===== src/rtl/mem_pipe_ctrl.sv =====
// mem_pipe_ctrl: pipeline sequencing controller for the five-stage core.
//
// Drives the MEM-stage data-bus handshake (sram-like req / addr_ok / data_ok).
// It also derives the per-stage hold and bubble controls for the IF/ID, ID/EX,
// EX/MEM and MEM/WB segment registers. Hold/bubble sources are memory wait,
// divider busy, load-use hazard and MEM-stage exceptions. It keeps a saturating
// memory-stall counter and a sticky bus-timeout flag.
//
// Ports
//   clk, resetn        core clock, asynchronous active-low reset
//   mem_data_en        instruction in MEM needs a data access
//   mem_data_wen[3:0]  byte write enables (nonzero = store)
//   mem_ex             exception raised by the instruction in MEM
//   div_busy           EX-stage divider not finished
//   ex_load_use        ID depends on a load currently in EX
//   inst_busy          fetch side waiting on the instruction bus
//   data_addr_ok       data bus accepted the address
//   data_data_ok       data bus returned / acknowledged data
//   data_req, data_wr  data bus request and write qualifier
//   stall_if..mem      hold the corresponding segment register
//   flush_id..wb       load a bubble into that stage
//   exc_flush          exception commit pulse (PC redirect)
//   mem_rdata_vld      load data valid this cycle
//   stall_cnt          saturating count of memory-stall cycles
//   bus_err            sticky bus timeout
module mem_pipe_ctrl #(
  parameter int unsigned CNT_W   = 32,
  parameter int unsigned TIMEOUT = 1023
) (
  input  logic             clk,
  input  logic             resetn,
  input  logic             mem_data_en,
  input  logic [3:0]       mem_data_wen,
  input  logic             mem_ex,
  input  logic             div_busy,
  input  logic             ex_load_use,
  input  logic             inst_busy,
  input  logic             data_addr_ok,
  input  logic             data_data_ok,
  output logic             data_req,
  output logic             data_wr,
  output logic             stall_if,
  output logic             stall_id,
  output logic             stall_ex,
  output logic             stall_mem,
  output logic             flush_id,
  output logic             flush_ex,
  output logic             flush_mem,
  output logic             flush_wb,
  output logic             exc_flush,
  output logic             mem_rdata_vld,
  output logic [CNT_W-1:0] stall_cnt,
  output logic             bus_err
);

  localparam int unsigned WaitW = $clog2(TIMEOUT + 1);
  localparam logic [WaitW-1:0] WaitMax = WaitW'(TIMEOUT);

  typedef enum logic [1:0] {
    StIdle,
    StAddr,
    StData
  } state_e;

  state_e             state_q, state_d;
  logic               wr_q, wr_d;
  logic [WaitW-1:0]   wait_q, wait_d;
  logic               bus_err_q, bus_err_d;
  logic [CNT_W-1:0]   stall_cnt_q, stall_cnt_d;

  logic               in_idle, in_addr, in_data;
  logic               issue;
  logic               req_raw;
  logic               busy_raw;
  logic               exc_raw;
  logic [WaitW-1:0]   wait_inc;

  assign in_idle = (state_q == StIdle);
  assign in_addr = (state_q == StAddr);
  assign in_data = (state_q == StData);

  // A new access starts only from IDLE; an exception in MEM suppresses it.
  assign issue    = in_idle & mem_data_en & ~mem_ex;
  assign req_raw  = issue | in_addr;
  assign busy_raw = issue | in_addr | (in_data & ~data_data_ok);
  assign exc_raw  = in_idle & mem_ex;

  // Wait counter stops at TIMEOUT so it never wraps back below the threshold.
  assign wait_inc = (wait_q == WaitMax) ? wait_q : wait_q + WaitW'(1);

  always_comb begin
    state_d = state_q;
    wr_d    = wr_q;
    wait_d  = wait_q;
    unique case (state_q)
      StIdle: begin
        if (issue) begin
          wr_d    = |mem_data_wen;
          wait_d  = '0;
          state_d = data_addr_ok ? StData : StAddr;
        end
      end
      StAddr: begin
        wait_d = wait_inc;
        if (data_addr_ok) state_d = StData;
      end
      StData: begin
        // addr_ok is meaningless here since data_req is low.
        wait_d = wait_inc;
        if (data_data_ok) state_d = StIdle;
      end
      default: state_d = StIdle;
    endcase
  end

  // The FSM keeps waiting after a timeout; only the flag records it.
  assign bus_err_d = bus_err_q | ((in_addr | in_data) & (wait_d == WaitMax));

  always_comb begin
    stall_cnt_d = stall_cnt_q;
    if (busy_raw && (stall_cnt_q != {CNT_W{1'b1}})) begin
      stall_cnt_d = stall_cnt_q + CNT_W'(1);
    end
  end

  always_ff @(posedge clk or negedge resetn) begin
    if (!resetn) begin
      state_q     <= StIdle;
      wr_q        <= 1'b0;
      wait_q      <= '0;
      bus_err_q   <= 1'b0;
      stall_cnt_q <= '0;
    end else begin
      state_q     <= state_d;
      wr_q        <= wr_d;
      wait_q      <= wait_d;
      bus_err_q   <= bus_err_d;
      stall_cnt_q <= stall_cnt_d;
    end
  end

  // Stall chain and bubbles. An exception commit overrides everything: every
  // segment advances and every stage receives a bubble. All combinational
  // outputs are gated by resetn so they read 0 while reset is held.
  always_comb begin
    logic s_mem, s_ex, s_id, s_if;
    s_mem = busy_raw;
    s_ex  = s_mem | div_busy;
    s_id  = s_ex | ex_load_use;
    s_if  = s_id | inst_busy;

    stall_mem = 1'b0;
    stall_ex  = 1'b0;
    stall_id  = 1'b0;
    stall_if  = 1'b0;
    flush_wb  = 1'b0;
    flush_mem = 1'b0;
    flush_ex  = 1'b0;
    flush_id  = 1'b0;

    if (resetn) begin
      if (exc_raw) begin
        flush_wb  = 1'b1;
        flush_mem = 1'b1;
        flush_ex  = 1'b1;
        flush_id  = 1'b1;
      end else begin
        stall_mem = s_mem;
        stall_ex  = s_ex;
        stall_id  = s_id;
        stall_if  = s_if;
        flush_wb  = s_mem;
        flush_mem = s_ex & ~s_mem;
        flush_ex  = s_id & ~s_ex;
        flush_id  = s_if & ~s_id;
      end
    end
  end

  assign data_req      = resetn & req_raw;
  assign data_wr       = resetn & req_raw & (|mem_data_wen);
  assign exc_flush     = resetn & exc_raw;
  assign mem_rdata_vld = resetn & in_data & data_data_ok & ~wr_q;
  assign stall_cnt     = stall_cnt_q;
  assign bus_err       = bus_err_q;

endmodule


===== config.mk =====
export PLATFORM = ihp-sg13g2
export DESIGN_NAME = mem_pipe_ctrl
export DESIGN_NICKNAME = d
export VERILOG_FILES = /design/src/rtl/mem_pipe_ctrl.sv
export SDC_FILE = /design/constraint.sdc
export NUM_CORES = 1
export LEC_CHECK = 0
export BUFFER_PORTS_ARGS = -buffer_cell sg13g2_buf_4
export CORE_MARGIN = 20
export CORE_UTILIZATION = 50
export DETAILED_ROUTE_END_ITERATION = 12
export PLACE_DENSITY = 0.87
export SYNTH_ARGS = -nofsm -noshare
export SYNTH_HDL_FRONTEND = slang
export SYNTH_SLANG_ARGS = --single-unit

===== constraint.sdc =====
create_clock -name clk -period 1.4 [get_ports clk]
set_input_delay 0.21 -clock clk [delete_from_list [all_inputs] [get_ports clk]]
set_output_delay 0.21 -clock clk [all_outputs]
set_load 0.005 [all_outputs]

[Yosys cells after proc, flatten, opt, wreduce, memory -nomap -nowiden]
Index checks and enable logic that the tools add are counted.
Cells by class
  $add $sub $neg: 2
  reductions and logical operators: 6
  equal/unequal tests: 8
  bitwise operators: 27
  mux-type cells: 24
Operators with widths (number)
  32-bit by 1-bit adder with 32-bit output (second input constant): 1
  32-bit inequality test (second input constant): 1
  10-bit equality test (second input constant): 2
  10-bit 2-to-1 mux: 2
  10-bit case mux with 2 select lines: 1
  1-bit 2-to-1 mux: 16
  1-bit bitwise AND: 14
  10-bit by 1-bit adder with 10-bit output (second input constant): 1
  2-bit 2-to-1 mux: 4
  1-bit OR: 7
  1-bit inverter: 6
  2-bit case mux with 3 select lines: 1
  2-bit inequality test (second input constant): 2
  4-bit OR reduction: 1
  3-bit AND reduction: 1
  2-bit by 1-bit equality test with 1-bit output (second input constant): 1
  2-bit equality test (second input constant): 1
  2-bit logical NOT: 1
  2-bit by 1-bit inequality test with 1-bit output (second input constant): 1
  2-bit AND reduction: 1
  2-bit OR reduction: 1
  1-bit logical AND: 1
Word-level totals
  logic and storage cells: 72
  input port bits: 13
  output and inout port bits: 45
  register bits after elaboration: 46

[Longest topological paths before layout]
Gate-level depths: netlist of the first run.
  word-level depth: 11
  depth in mapped cells: 7
  mapped depth without buffers: 5

[Worst setup path before layout of the first run]
OpenSTA, ideal clock, no wires.
  kind: register to register
  start point: register stall_cnt_q[13] (netlist: stall_cnt[13])
  end point: register stall_cnt_q[28] (netlist: stall_cnt[28])
  setup time: 124 ps
  clock period less this slack: 1401 ps
  path buffers: 0
  required time: 1276 ps
  arrival time: 1278 ps
  slack: -1 ps
  stages on the path, launching flop included: 6
  path through: dfrbpq_1 > nand4_1 > or3_1 > nor4_2 > and4_1 > xor2_1
Between the ends
  cells in the longest elaborated chain, start to end: 2
  elaborated cells on any way between the ends: 3
  those cells by class: 1 x add/sub; 1 x eq/ne; 1 x reduce/logical
RTL lines
  start, declared: line 69  | logic [CNT_W-1:0] stall_cnt_q, stall_cnt_d;
  start signal, assigned: line 138  | stall_cnt_q <= stall_cnt_d;
  branches (longest 2 deep; another with 32-bit by 1-bit adder with 32-bit output)
Parallel ways; which one is timed is not known.
A chain may end at the register's enable or synchronous reset.

[Worst setup path in the final report of the first run]
  start point: register stall_cnt_q[1] (netlist: stall_cnt[1])
  end point: register stall_cnt_q[19] (netlist: stall_cnt[19])
The elaborated chain is that of the path after synthesis.

==> results.json, run 1 <==
{
  "min_to": "state_q[0]",
  "worstMarginPinSlew_ns": 0.2191,
  "netlist_area_um2": 4520,
  "r2r_end": "stall_cnt[19]",
  "synthesis.nets": 292,
  "max-slew-margin-rel_pct": 91.26,
  "synth_top_area_share_pct": 49.86,
  "worstPathRequired_ns": 1.49,
  "place_ws_ns": -0.02568,
  "grt_overflow_total": 0,
  "reg2regPathDepth": 6,
  "worst_ep_arrival_time_ns": 1.46,
  "cts_buffer_depth": 2,
  "drv_fanout": 0,
  "first_pass_iters": 4,
  "critical_path.endpoint_type": "flip-flop",
  "avgRoutedWirePerCell_um": 23.95,
  "nFillCells": 418,
  "initial_core_util_pct": 52.69,
  "yosysSeqAreaShare_pct": 49.86,
  "syn_area_per_cell_um2": 16.20,
  "crit_path_max_fanout": 3,
  "diodes": 0,
  "fmax_mhz": 729.6,
  "rows": 24,
  "ys_ff_latch": 46,
  "num-nets-final": 403,
  "htreeDepth": 3,
  "rsz0062_at_grt": "yes",
  "p_leak_uw": 0.2073,
  "grt_max_degree": 9,
  "fin_skew_ns": 0.007434,
  "min_period_ns": 1.371,
  "clk_pin_slew_worst_paths_ns": 0.05,
  "dieArea_um2": 18250,
  "synth.area.top_cells": "dfrbpq_1 50%, xnor2_1 6.1%, o21ai_1 4.4%",
  "drv_slew": 0,
  "cts_tree": "built",
  "dr_total_vias": 2381,
  "vdd_ir_drop_max_mv": 3.776,
  "wl_um": 9342,
  "ys_types": 28,
  "crit_type": "flip-flop to flip-flop",
  "hold_violations": 0,
  "min_path_type": "input pin to flip-flop",
  "grt_first_pass_wirelength_um": 14100,
  "drv_cap": 0,
  "layout_setup_ws_ns": 0.02931,
  "cts_made_buffers": 9,
  "grt_pass1_vias": 2282,
  "yosysTopAreaCell": "dfrbpq_1",
  "drive_above_1_share_pct": 21.28,
  "root_buffer": "buf_4",
  "final_core_util_pct": 68.17,
  "status": "completed",
  "syn2layout_area_growth_pct": 29.39,
  "grt_util_all_layers_pct": 6.896,
  "synth_cells": 279,
  "core_area_um2": 8578,
  "post-route-period-util_pct": 97.91,
  "ios": 58,
  "ant_nets": 0,
  "whs_path_depth": 2,
  "gp_congestion": 0.5377,
  "p_per_area_nw_per_um2": 558.5,
  "critPathLaunchType": "flip-flop",
  "place_hpwl_um": 7304,
  "drt-initial-drc-count": 166,
  "yosysWarningCount": 1,
  "hp-start": "data_addr_ok",
  "placement.io_buffers": 57,
  "setup_viol": 0,
  "ctsHoldBuffers": 0,
  "cts.sinks": 46,
  "drc": 0,
  "vias_per_cell": 6.105,
  "die_h_um": 135.1,
  "num_tap_cells": 0,
  "antenna_found_initial": 0,
  "clock_latency_ns": 0.23,
  "die_w_um": 135.1,
  "worst-r2r-setup-slack_ns": 0.03,
  "r2r_start": "stall_cnt[1]"
}
==> Yosys cell counts, drive strengths merged <==
master and number:
dfrbpq 46, nand2 27, o21ai 22, nor2 21, xnor2 19, inv 18, nand3 16, a21oi 14
nor3 13, nand4 12, nor4 10, and2 9, and4 8, xor2 8, nand2b 7, buf 6
a22oi 5, a21o 3, and3 3, or2 3, mux2 2, nand3b 2, nor2b 2, a221oi 1
or3 1, or4 1
==> placed cells by master (no fill, tap or decap), types with 3 or more instances in the layout <==
cell,count
nor4_2,3
and4_1,8
buf_4,66
xnor2_1,19
nor4_1,7
a21oi_1,14
nand2b_1,7
nand4_1,12
dfrbpq_2,5
nand2_1,27
a22oi_1,5
inv_1,20
buf_2,7
and3_1,3
and2_1,9
xor2_1,8
or2_1,3
buf_1,42
nor2_1,19
nand3_1,16
o21ai_1,22
a21o_1,3
nor3_1,13
dfrbpq_1,41
==> kinds of logic (layout without fill, tap and decap cells) <==
group                     after synthesis  in the layout  synth area share, %
muxes                                   2              2               0.8029
DFF                                    46             46                49.86
xor gates and xnor gates               27             27                8.672
buffers and inverters                  24            135                3.212
and+or+nand+nor                       135            135                27.86
AOI/OAI and AO/OA                      45             45                9.591
==> timing repair <==
action / in CTS / in global routing
endpoints found under the setup margin: 7 / 18
resized for setup: 1 / 12
gates cloned: 0 / 0
endpoints found under the hold margin: 0 / 0
setup buffers: 3 / 6
pin swaps: 3 / 8
==> sequential cells by signal, indices dropped and copies added (netlist names) <==
signal     flops
stall_cnt     32
state_q        2
wait_q        10
bus_err        1
wr_q           1
==> cell type report <==
cell class	count	area [um2]	area share, %
Sequential cell	46	2263	38.69
Multi-Input combinational cell	209	2150	36.77
Timing Repair Buffer	106	1196	20.45
Clock buffer	9	130.6	2.234
Inverter	18	97.98	1.675
Clock inverter	2	10.89	0.1862
==> critical path: stages, from the launching register on <==
cell and delay, ns:
dfrbpq_2 0.20, and4_1 0.19, nand4_1 0.15, buf_2 0.12
or4_1 0.25, nor4_2 0.18, xor2_1 0.15
==> per-stage QoR <==
stage,setup TNS (ns),area (um2),std cells,total power (uW),hold slack (ns)
CTS,0,5761,384,3254,0.1032
global route,-0.3897,5848,390,3394,0.09342
floorplan,0,4520,279,2374,0.2634
finish,0,5848,390,3266,0.1116
detailed placement,-0.02568,5596,370,2731,0.2827
global placement,0,5596,370,2716,0.2774
==> layer usage <==
layer	global-route usage (%)	routed length (um)
Metal5	0	0
Metal4	0.07870	278
Metal3	10.79	3976
Metal2	17.55	5087
==> report_power, final <==
part / internal [uW] / switching (uW)
clock: 241 / 285
combinational: 336 / 302
sequential: 2000 / 106
total: 2570 / 693
==> worst max path at each step <==
stage / from / to / slack [ns] / cells past startpoint
2_1_floorplan: stall_cnt[13] / stall_cnt[28] / 0.01 / 5
3_3_place_gp: mem_data_en / stall_cnt[26] / 0.03 / 7
3_5_place_dp: stall_cnt[1] / stall_cnt[26] / -0.03 / 6
4_1_cts: stall_cnt[1] / stall_cnt[19] / 0.02 / 6
5_1_grt: stall_cnt[28] / stall_cnt[0] / -0.06 / 6
6_report: stall_cnt[1] / stall_cnt[19] / 0.03 / 6
Power figures use the tool's default switching activity.
==> run 2: changes to the inputs <==
--- a/config.mk
+++ b/config.mk
@@ -9,7 +9,7 @@
 export CORE_MARGIN = 20
 export CORE_UTILIZATION = 50
 export DETAILED_ROUTE_END_ITERATION = 12
-export PLACE_DENSITY = 0.87
+export PLACE_DENSITY = 0.76
 export SYNTH_ARGS = -nofsm -noshare
 export SYNTH_HDL_FRONTEND = slang
 export SYNTH_SLANG_ARGS = --single-unit
==> run 2 against run 1 <==
Core utilization fell by 0.13 points; final cell count fell by 0.77%; sequential cell count did not move; global-route usage rose by 0.062 points; critical path depth rose by 1; sequential share of layout area barely moved; worst setup slack improved by 0.044 ns; power fell by 1.3%; critical path type unchanged.
==> results.json, run 2 (synthesis gave the netlist of run 1 again) <==
{
  "wl_um": 9056,
  "wl_metal3_um": 4059,
  "num-nets-final": 400,
  "grt_util_all_layers_pct": 6.958,
  "largest_reg_flops": 32,
  "root_buffer": "buf_4",
  "fmax_mhz": 753.9,
  "cts_tree": "built",
  "drv_cap": 0,
  "diodes": 0,
  "drv_slew": 0,
  "clk_pin_slew_worst_paths_ns": 0.05,
  "dp_cells": 367,
  "worst_ep_arrival_time_ns": 1.42,
  "drive_above_1_share_pct": 20.93,
  "crit_path_max_fanout": 4,
  "fin_skew_ns": 0.005952,
  "wl_metal4_um": 308,
  "grt_first_pass_wirelength_um": 14330,
  "first_pass_iters": 4,
  "die_w_um": 135.1,
  "antenna_found_initial": 0,
  "layout_commonest_cell": "buf_4",
  "crit_type": "flip-flop to flip-flop",
  "post-route-period-util_pct": 94.74,
  "syn2layout_area_growth_pct": 29.14,
  "cts.sinks": 46,
  "p_per_area_nw_per_um2": 552.0,
  "dieArea_um2": 18250,
  "vdd_ir_drop_max_mv": 5.407,
  "ctsHoldBuffers": 0,
  "p_leak_uw": 0.2043,
  "clock_latency_ns": 0.22,
  "layout_setup_ws_ns": 0.07359,
  "worstMarginPinSlew_ns": 0.2571,
  "num_tap_cells": 0,
  "wl_metal2_um": 4688,
  "drc": 0,
  "status": "completed",
  "drt-initial-drc-count": 131,
  "min_period_ns": 1.326,
  "dr_total_vias": 2331,
  "cts_buffer_depth": 2,
  "cts_made_buffers": 9,
  "critical_path.endpoint_type": "flip-flop",
  "setup_viol": 0,
  "mostFrequentLayoutCells": "67 x buf_4, 43 x dfrbpq_1, 40 x buf_1",
  "hold_violations": 0,
  "ios": 58,
  "grt_overflow_total": 0,
  "htreeDepth": 3,
  "drv_fanout": 0,
  "die_h_um": 135.1,
  "max-slew-margin-rel_pct": 89.75,
  "grt_max_degree": 9,
  "core_area_um2": 8578,
  "min_path_type": "input pin to flip-flop",
  "gp_congestion": 0.5462,
  "rsz0062_at_grt": "yes",
  "grt_pass1_vias": 2338,
  "ant_nets": 0,
  "avgRoutedWirePerCell_um": 23.40,
  "vias_per_cell": 6.023,
  "rows": 24,
  "place_ws_ns": 0.006397,
  "initial_core_util_pct": 52.69,
  "worstPathRequired_ns": 1.49,
  "placement.io_buffers": 57,
  "critPathLaunchType": "flip-flop",
  "place_hpwl_um": 7299,
  "stdcell_count": 387
}
==> run 2: cell count changes in the layout (fill, tap and decap cells not counted), sizes merged <==
cell,previous run,this run
buf,115,112
==> run 2: final timing paths <==
check / start / to / slack [ns] / depth (start not counted)
max: stall_cnt[28] / stall_cnt[16] / 0.07 / 7
min: data_addr_ok / state_q[0] / 0.12 / 2
max reg2reg: stall_cnt[28] / stall_cnt[16] / 0.07 / 7
min reg2reg: wr_q / wr_q / 0.29 / 2
max in group asynchronous: resetn / stall_cnt[18] / 0.60 / 4
min in group asynchronous: resetn / wr_q / 0.30 / 2
==> run 2: power by group <==
| part | total (uW) | switching [uW] | internal, uW |
|---|---|---|---|
| combinational | 590 | 273 | 317 |
| clock | 512 | 271 | 241 |
| sequential | 2120 | 128 | 1990 |
| total | 3220 | 672 | 2550 |
==> run 2: metal layers <==
| metal | vias up | track usage [%] | part of all wire [%] |
|---|---|---|---|
| Metal5 | - | 0 | 0 |
| Metal4 | 0 | 0 | 3.4 |
| Metal3 | 56 | 11.45 | 45 |
| Metal2 | 1037 | 17.05 | 52 |
| Metal1 | 1238 | - | - |
==> run 2: cell type report <==
class / count / area (um2)
multi-input combinational: 209 / 2161
inverter: 18 / 97.98
timing repair buffer: 103 / 1178
sequential: 46 / 2259
fill: 441 / 2742
clock buffer: 9 / 130.6
clock inverter: 2 / 10.89
==> run 2: metrics by stage <==
| step | setup TNS, ns | area, um2 | total power [uW] | utilization (%) | hold WS, ns |
|---|---|---|---|---|---|
| after floorplan | 0 | 4520 | 2374 | - | 0.2634 |
| after global placement | 0 | 5572 | 2707 | 64.95 | 0.2759 |
| after detailed placement | 0 | 5572 | 2720 | 64.95 | 0.2787 |
| after CTS | 0 | 5744 | 3236 | 66.96 | 0.1061 |
| after global routing | -0.1214 | 5837 | 3360 | 68.04 | 0.09285 |
| final | 0 | 5837 | 3222 | 68.04 | 0.1165 |
==> run 2: worst max-delay path, stage by stage, from the launching register on <==
cell,delay [ns]
dfrbpq_1,0.22
and4_1,0.23
nand4_1,0.17
buf_1,0.13
nor4_2,0.21
nor3_2,0.09
buf_1,0.08
a21oi_1,0.06
==> run 2: timing repair <==
item	4_1_cts	5_1_grt
pin swaps	2	11
setup endpoints to repair	4	23
gates cloned	0	0
setup buffers	4	5
gates resized for setup	0	10
==> run 3: changes to the inputs <==
--- a/config.mk
+++ b/config.mk
@@ -5,11 +5,12 @@
 export SDC_FILE = /design/constraint.sdc
 export NUM_CORES = 1
 export LEC_CHECK = 0
+export ABC_AREA = 1
 export BUFFER_PORTS_ARGS = -buffer_cell sg13g2_buf_4
 export CORE_MARGIN = 20
 export CORE_UTILIZATION = 50
 export DETAILED_ROUTE_END_ITERATION = 12
-export PLACE_DENSITY = 0.76
+export PLACE_DENSITY = 0.75
 export SYNTH_ARGS = -nofsm -noshare
 export SYNTH_HDL_FRONTEND = slang
 export SYNTH_SLANG_ARGS = --single-unit
==> run 3 against run 2 <==
The flow now finishes with violations (setup timing); first-iteration DRC count is 43% higher; worst hold slack worse by 0.0048 ns; combinational power grew to 2.6 times the previous value; critical endpoint is now stall_cnt[7]; synthesized cell count is 19% higher; sequential cell count stayed put; maximum frequency is 42% lower; core utilization is 7.6 points higher; die area is 3.7% higher; power is 32% higher; worst setup slack worse by 0.95 ns; clock skew is 0.0048 ns higher.
==> results.json, run 3 <==
{
  "drv_fanout": 0,
  "ys_ff_latch": 46,
  "yosysWarningCount": 1,
  "crit_path_max_fanout": 7,
  "largest_reg_flops": 32,
  "worstPathRequired_ns": 1.52,
  "grt_util_all_layers_pct": 7.497,
  "worst-r2r-setup-slack_ns": -0.88,
  "placed_area_um2": 6176,
  "syn_area_per_cell_um2": 14.29,
  "avgRoutedWirePerCell_um": 21.74,
  "cts_tree": "built",
  "slowest_stage": "dfrbpq_2",
  "drive_above_1_share_pct": 32.94,
  "power_uw": 4251,
  "stdcell_count": 507,
  "clk_pin_slew_worst_paths_ns": 0.05,
  "nFillCells": 388,
  "htreeDepth": 3,
  "vias_per_cell": 5.456,
  "wl_um": 11020,
  "ios": 58,
  "p_per_area_nw_per_um2": 613.2,
  "die_w_um": 137.5,
  "initial_core_util_pct": 51.92,
  "grt_overflow_total": 0,
  "grt_pass1_vias": 2643,
  "min_period_ns": 2.276,
  "diodes": 0,
  "path_cells": "nand2_2 -> nor3_2 -> nand4_1 -> buf_2 -> nor3_2 -> nand4_1 -> nor3_2 -> nand4_1 -> nor3_2 -> nand4_1 -> buf_1 -> nor3_2 -> nand4_1 -> buf_2 -> nand2_2 -> buf_2 -> buf_8 -> nand2_2 -> nand2_2",
  "drv_cap": 0,
  "ys_types": 23,
  "mostFrequentLayoutCells": "91 x buf_1, 69 x buf_4, 44 x nand2_1",
  "seqCellArea_um2": 2266,
  "critPathLaunchType": "flip-flop",
  "cts.sinks": 46,
  "synthesis.nets": 346,
  "critical_path.endpoint_type": "flip-flop",
  "first_pass_iters": 4,
  "synth_most_common_cell": "nand2_1",
  "rows": 25,
  "r2r_end": "stall_cnt[7]",
  "gp_congestion": 0.5119,
  "yosysSeqAreaShare_pct": 47.37,
  "ys.flop_type": "dfrbpq_1",
  "antenna_found_initial": 0,
  "fin_skew_ns": 0.01078,
  "whs_ns": 0.1117,
  "setup_viol": 36,
  "yosysTopAreaCell": "dfrbpq_1",
  "dp_cells": 458,
  "placement.io_buffers": 57,
  "grt_first_pass_wirelength_um": 16340,
  "whs_path_depth": 2,
  "layout_setup_ws_ns": -0.8763,
  "drc": 0,
  "wl_metal4_um": 415,
  "fmax_mhz": 439.3,
  "wl_metal2_um": 6384,
  "dieArea_um2": 18920,
  "netlist_area_um2": 4757,
  "num_tap_cells": 0,
  "dr_total_vias": 2766,
  "hold_violations": 0,
  "post-route-period-util_pct": 162.6,
  "syn2layout_area_growth_pct": 45.73,
  "place_hpwl_um": 7984,
  "synth_top_area_share_pct": 47.37,
  "cts_buffer_depth": 2,
  "r2r_start": "stall_cnt[1]",
  "drv_slew": 0,
  "swShare_pct": 28.01,
  "p_int_uw": 3060,
  "wl_metal3_um": 4204,
  "core_area_um2": 9163,
  "ant_nets": 0,
  "rsz0062_at_grt": "yes",
  "die_h_um": 137.5,
  "sequentialPowerShare_pct": 49.7,
  "clkPwrFrac_pct": 14.1,
  "clock_latency_ns": 0.23,
  "status": "complete, but fails checks",
  "cpPeakStageDelay_ns": 0.19,
  "num-nets-final": 515,
  "min_path_type": "input pin to flip-flop",
  "final_area_um2": 6933,
  "violations": "setup timing",
  "combPwrFrac_pct": 36.2,
  "cts_made_buffers": 9,
  "multiInputGateArea_um2": 2395,
  "reg2regPathDepth": 19,
  "p_sw_uw": 1191,
  "synthTopCellsByCount": "76 x nand2_1, 46 x dfrbpq_1, 45 x inv_1",
  "worst_ep_arrival_time_ns": 2.40,
  "min_to": "state_q[0]",
  "vdd_ir_drop_max_mv": 6.366,
  "root_buffer": "buf_4",
  "crit_type": "flip-flop to flip-flop",
  "ctsHoldBuffers": 0,
  "hp-start": "data_addr_ok",
  "drt-initial-drc-count": 187,
  "layout_commonest_cell": "buf_1",
  "synth.area.top_cells": "dfrbpq_1 47%, nand2_1 12%, xnor2_1 6.1%",
  "synth_cells": 333,
  "p_leak_uw": 0.1960,
  "worstMarginPinSlew_ns": 0.2709,
  "max-slew-margin-rel_pct": 89.20,
  "grt_max_degree": 9
}
run 3: how the worst max path moves through the flow:
stage / startpoint / to / depth (start not counted)
final: stall_cnt[1] / stall_cnt[7] / 19
after global routing: stall_cnt[1] / stall_cnt[7] / 19
after CTS: stall_cnt[1] / stall_cnt[1] / 17
after detailed placement: stall_cnt[2] / stall_cnt[29] / 16
after global placement: stall_cnt[3] / stall_cnt[27] / 16
after floorplan: stall_cnt[0] / stall_cnt[0] / 15
run 3: layout make-up:
| class | count | share of cell area, % |
|---|---|---|
| multi-input combinational | 234 | 34.55 |
| sequential | 46 | 32.69 |
| timing repair buffer | 166 | 26.49 |
| inverter | 45 | 3.716 |
| clock buffer | 14 | 2.408 |
| clock inverter | 2 | 0.1570 |
run 3: what timing repair did:
item                                    CTS  global route
endpoints found under the setup margin   41            42
resized for setup                        24            48
pin swaps                                11            11
setup buffers                            27            13
run 3: critical path: cells and delay by family (launching register included):
kind	cells	cell delay [ns]
DFF	1	0.19
buffers and inverters	5	0.56
and+or+nand+nor	14	1.42
run 3: cell families (layout without fill, tap and decap cells):
group | count (synthesis) | after routing | share of synthesized area [%]
AO/OA/AOI/OAI | 34 | 34 | 6.672
XOR/XNOR | 29 | 29 | 8.848
buffers and inverters | 53 | 227 | 7.208
flip-flops | 46 | 46 | 47.37
AND/OR/NAND/NOR | 171 | 171 | 29.90
run 3: power groups by stage:
stage | Combinational, uW | Sequential [uW] | Clock [uW]
2_1_floorplan | 606 | 2140 | 0
3_3_place_gp | 1090 | 2120 | 0
3_5_place_dp | 1130 | 2130 | 0
4_1_cts | 1260 | 2110 | 605
5_1_grt | 1650 | 2120 | 661
6_report | 1540 | 2110 | 601
run 3: metal layers:
layer | share of wire (%) | global-route usage [%] | vias to the layer above
Metal3 | 38 | 10.40 | 71
Metal2 | 58 | 20.97 | 1237
Metal5 | 0.16 | 0 | -
Metal1 | - | - | 1456
Metal4 | 3.8 | 0 | 2
run 3: through the flow:
step	TNS, ns	setup WS [ns]	util (%)
after global routing	-32.03	-1.002	75.66
final	-27.32	-0.8763	75.66
after CTS	-21.42	-0.6981	72.65
after global placement	-17.78	-0.5736	67.41
after floorplan	-32.20	-1.041	-
after detailed placement	-22.42	-0.7317	67.41
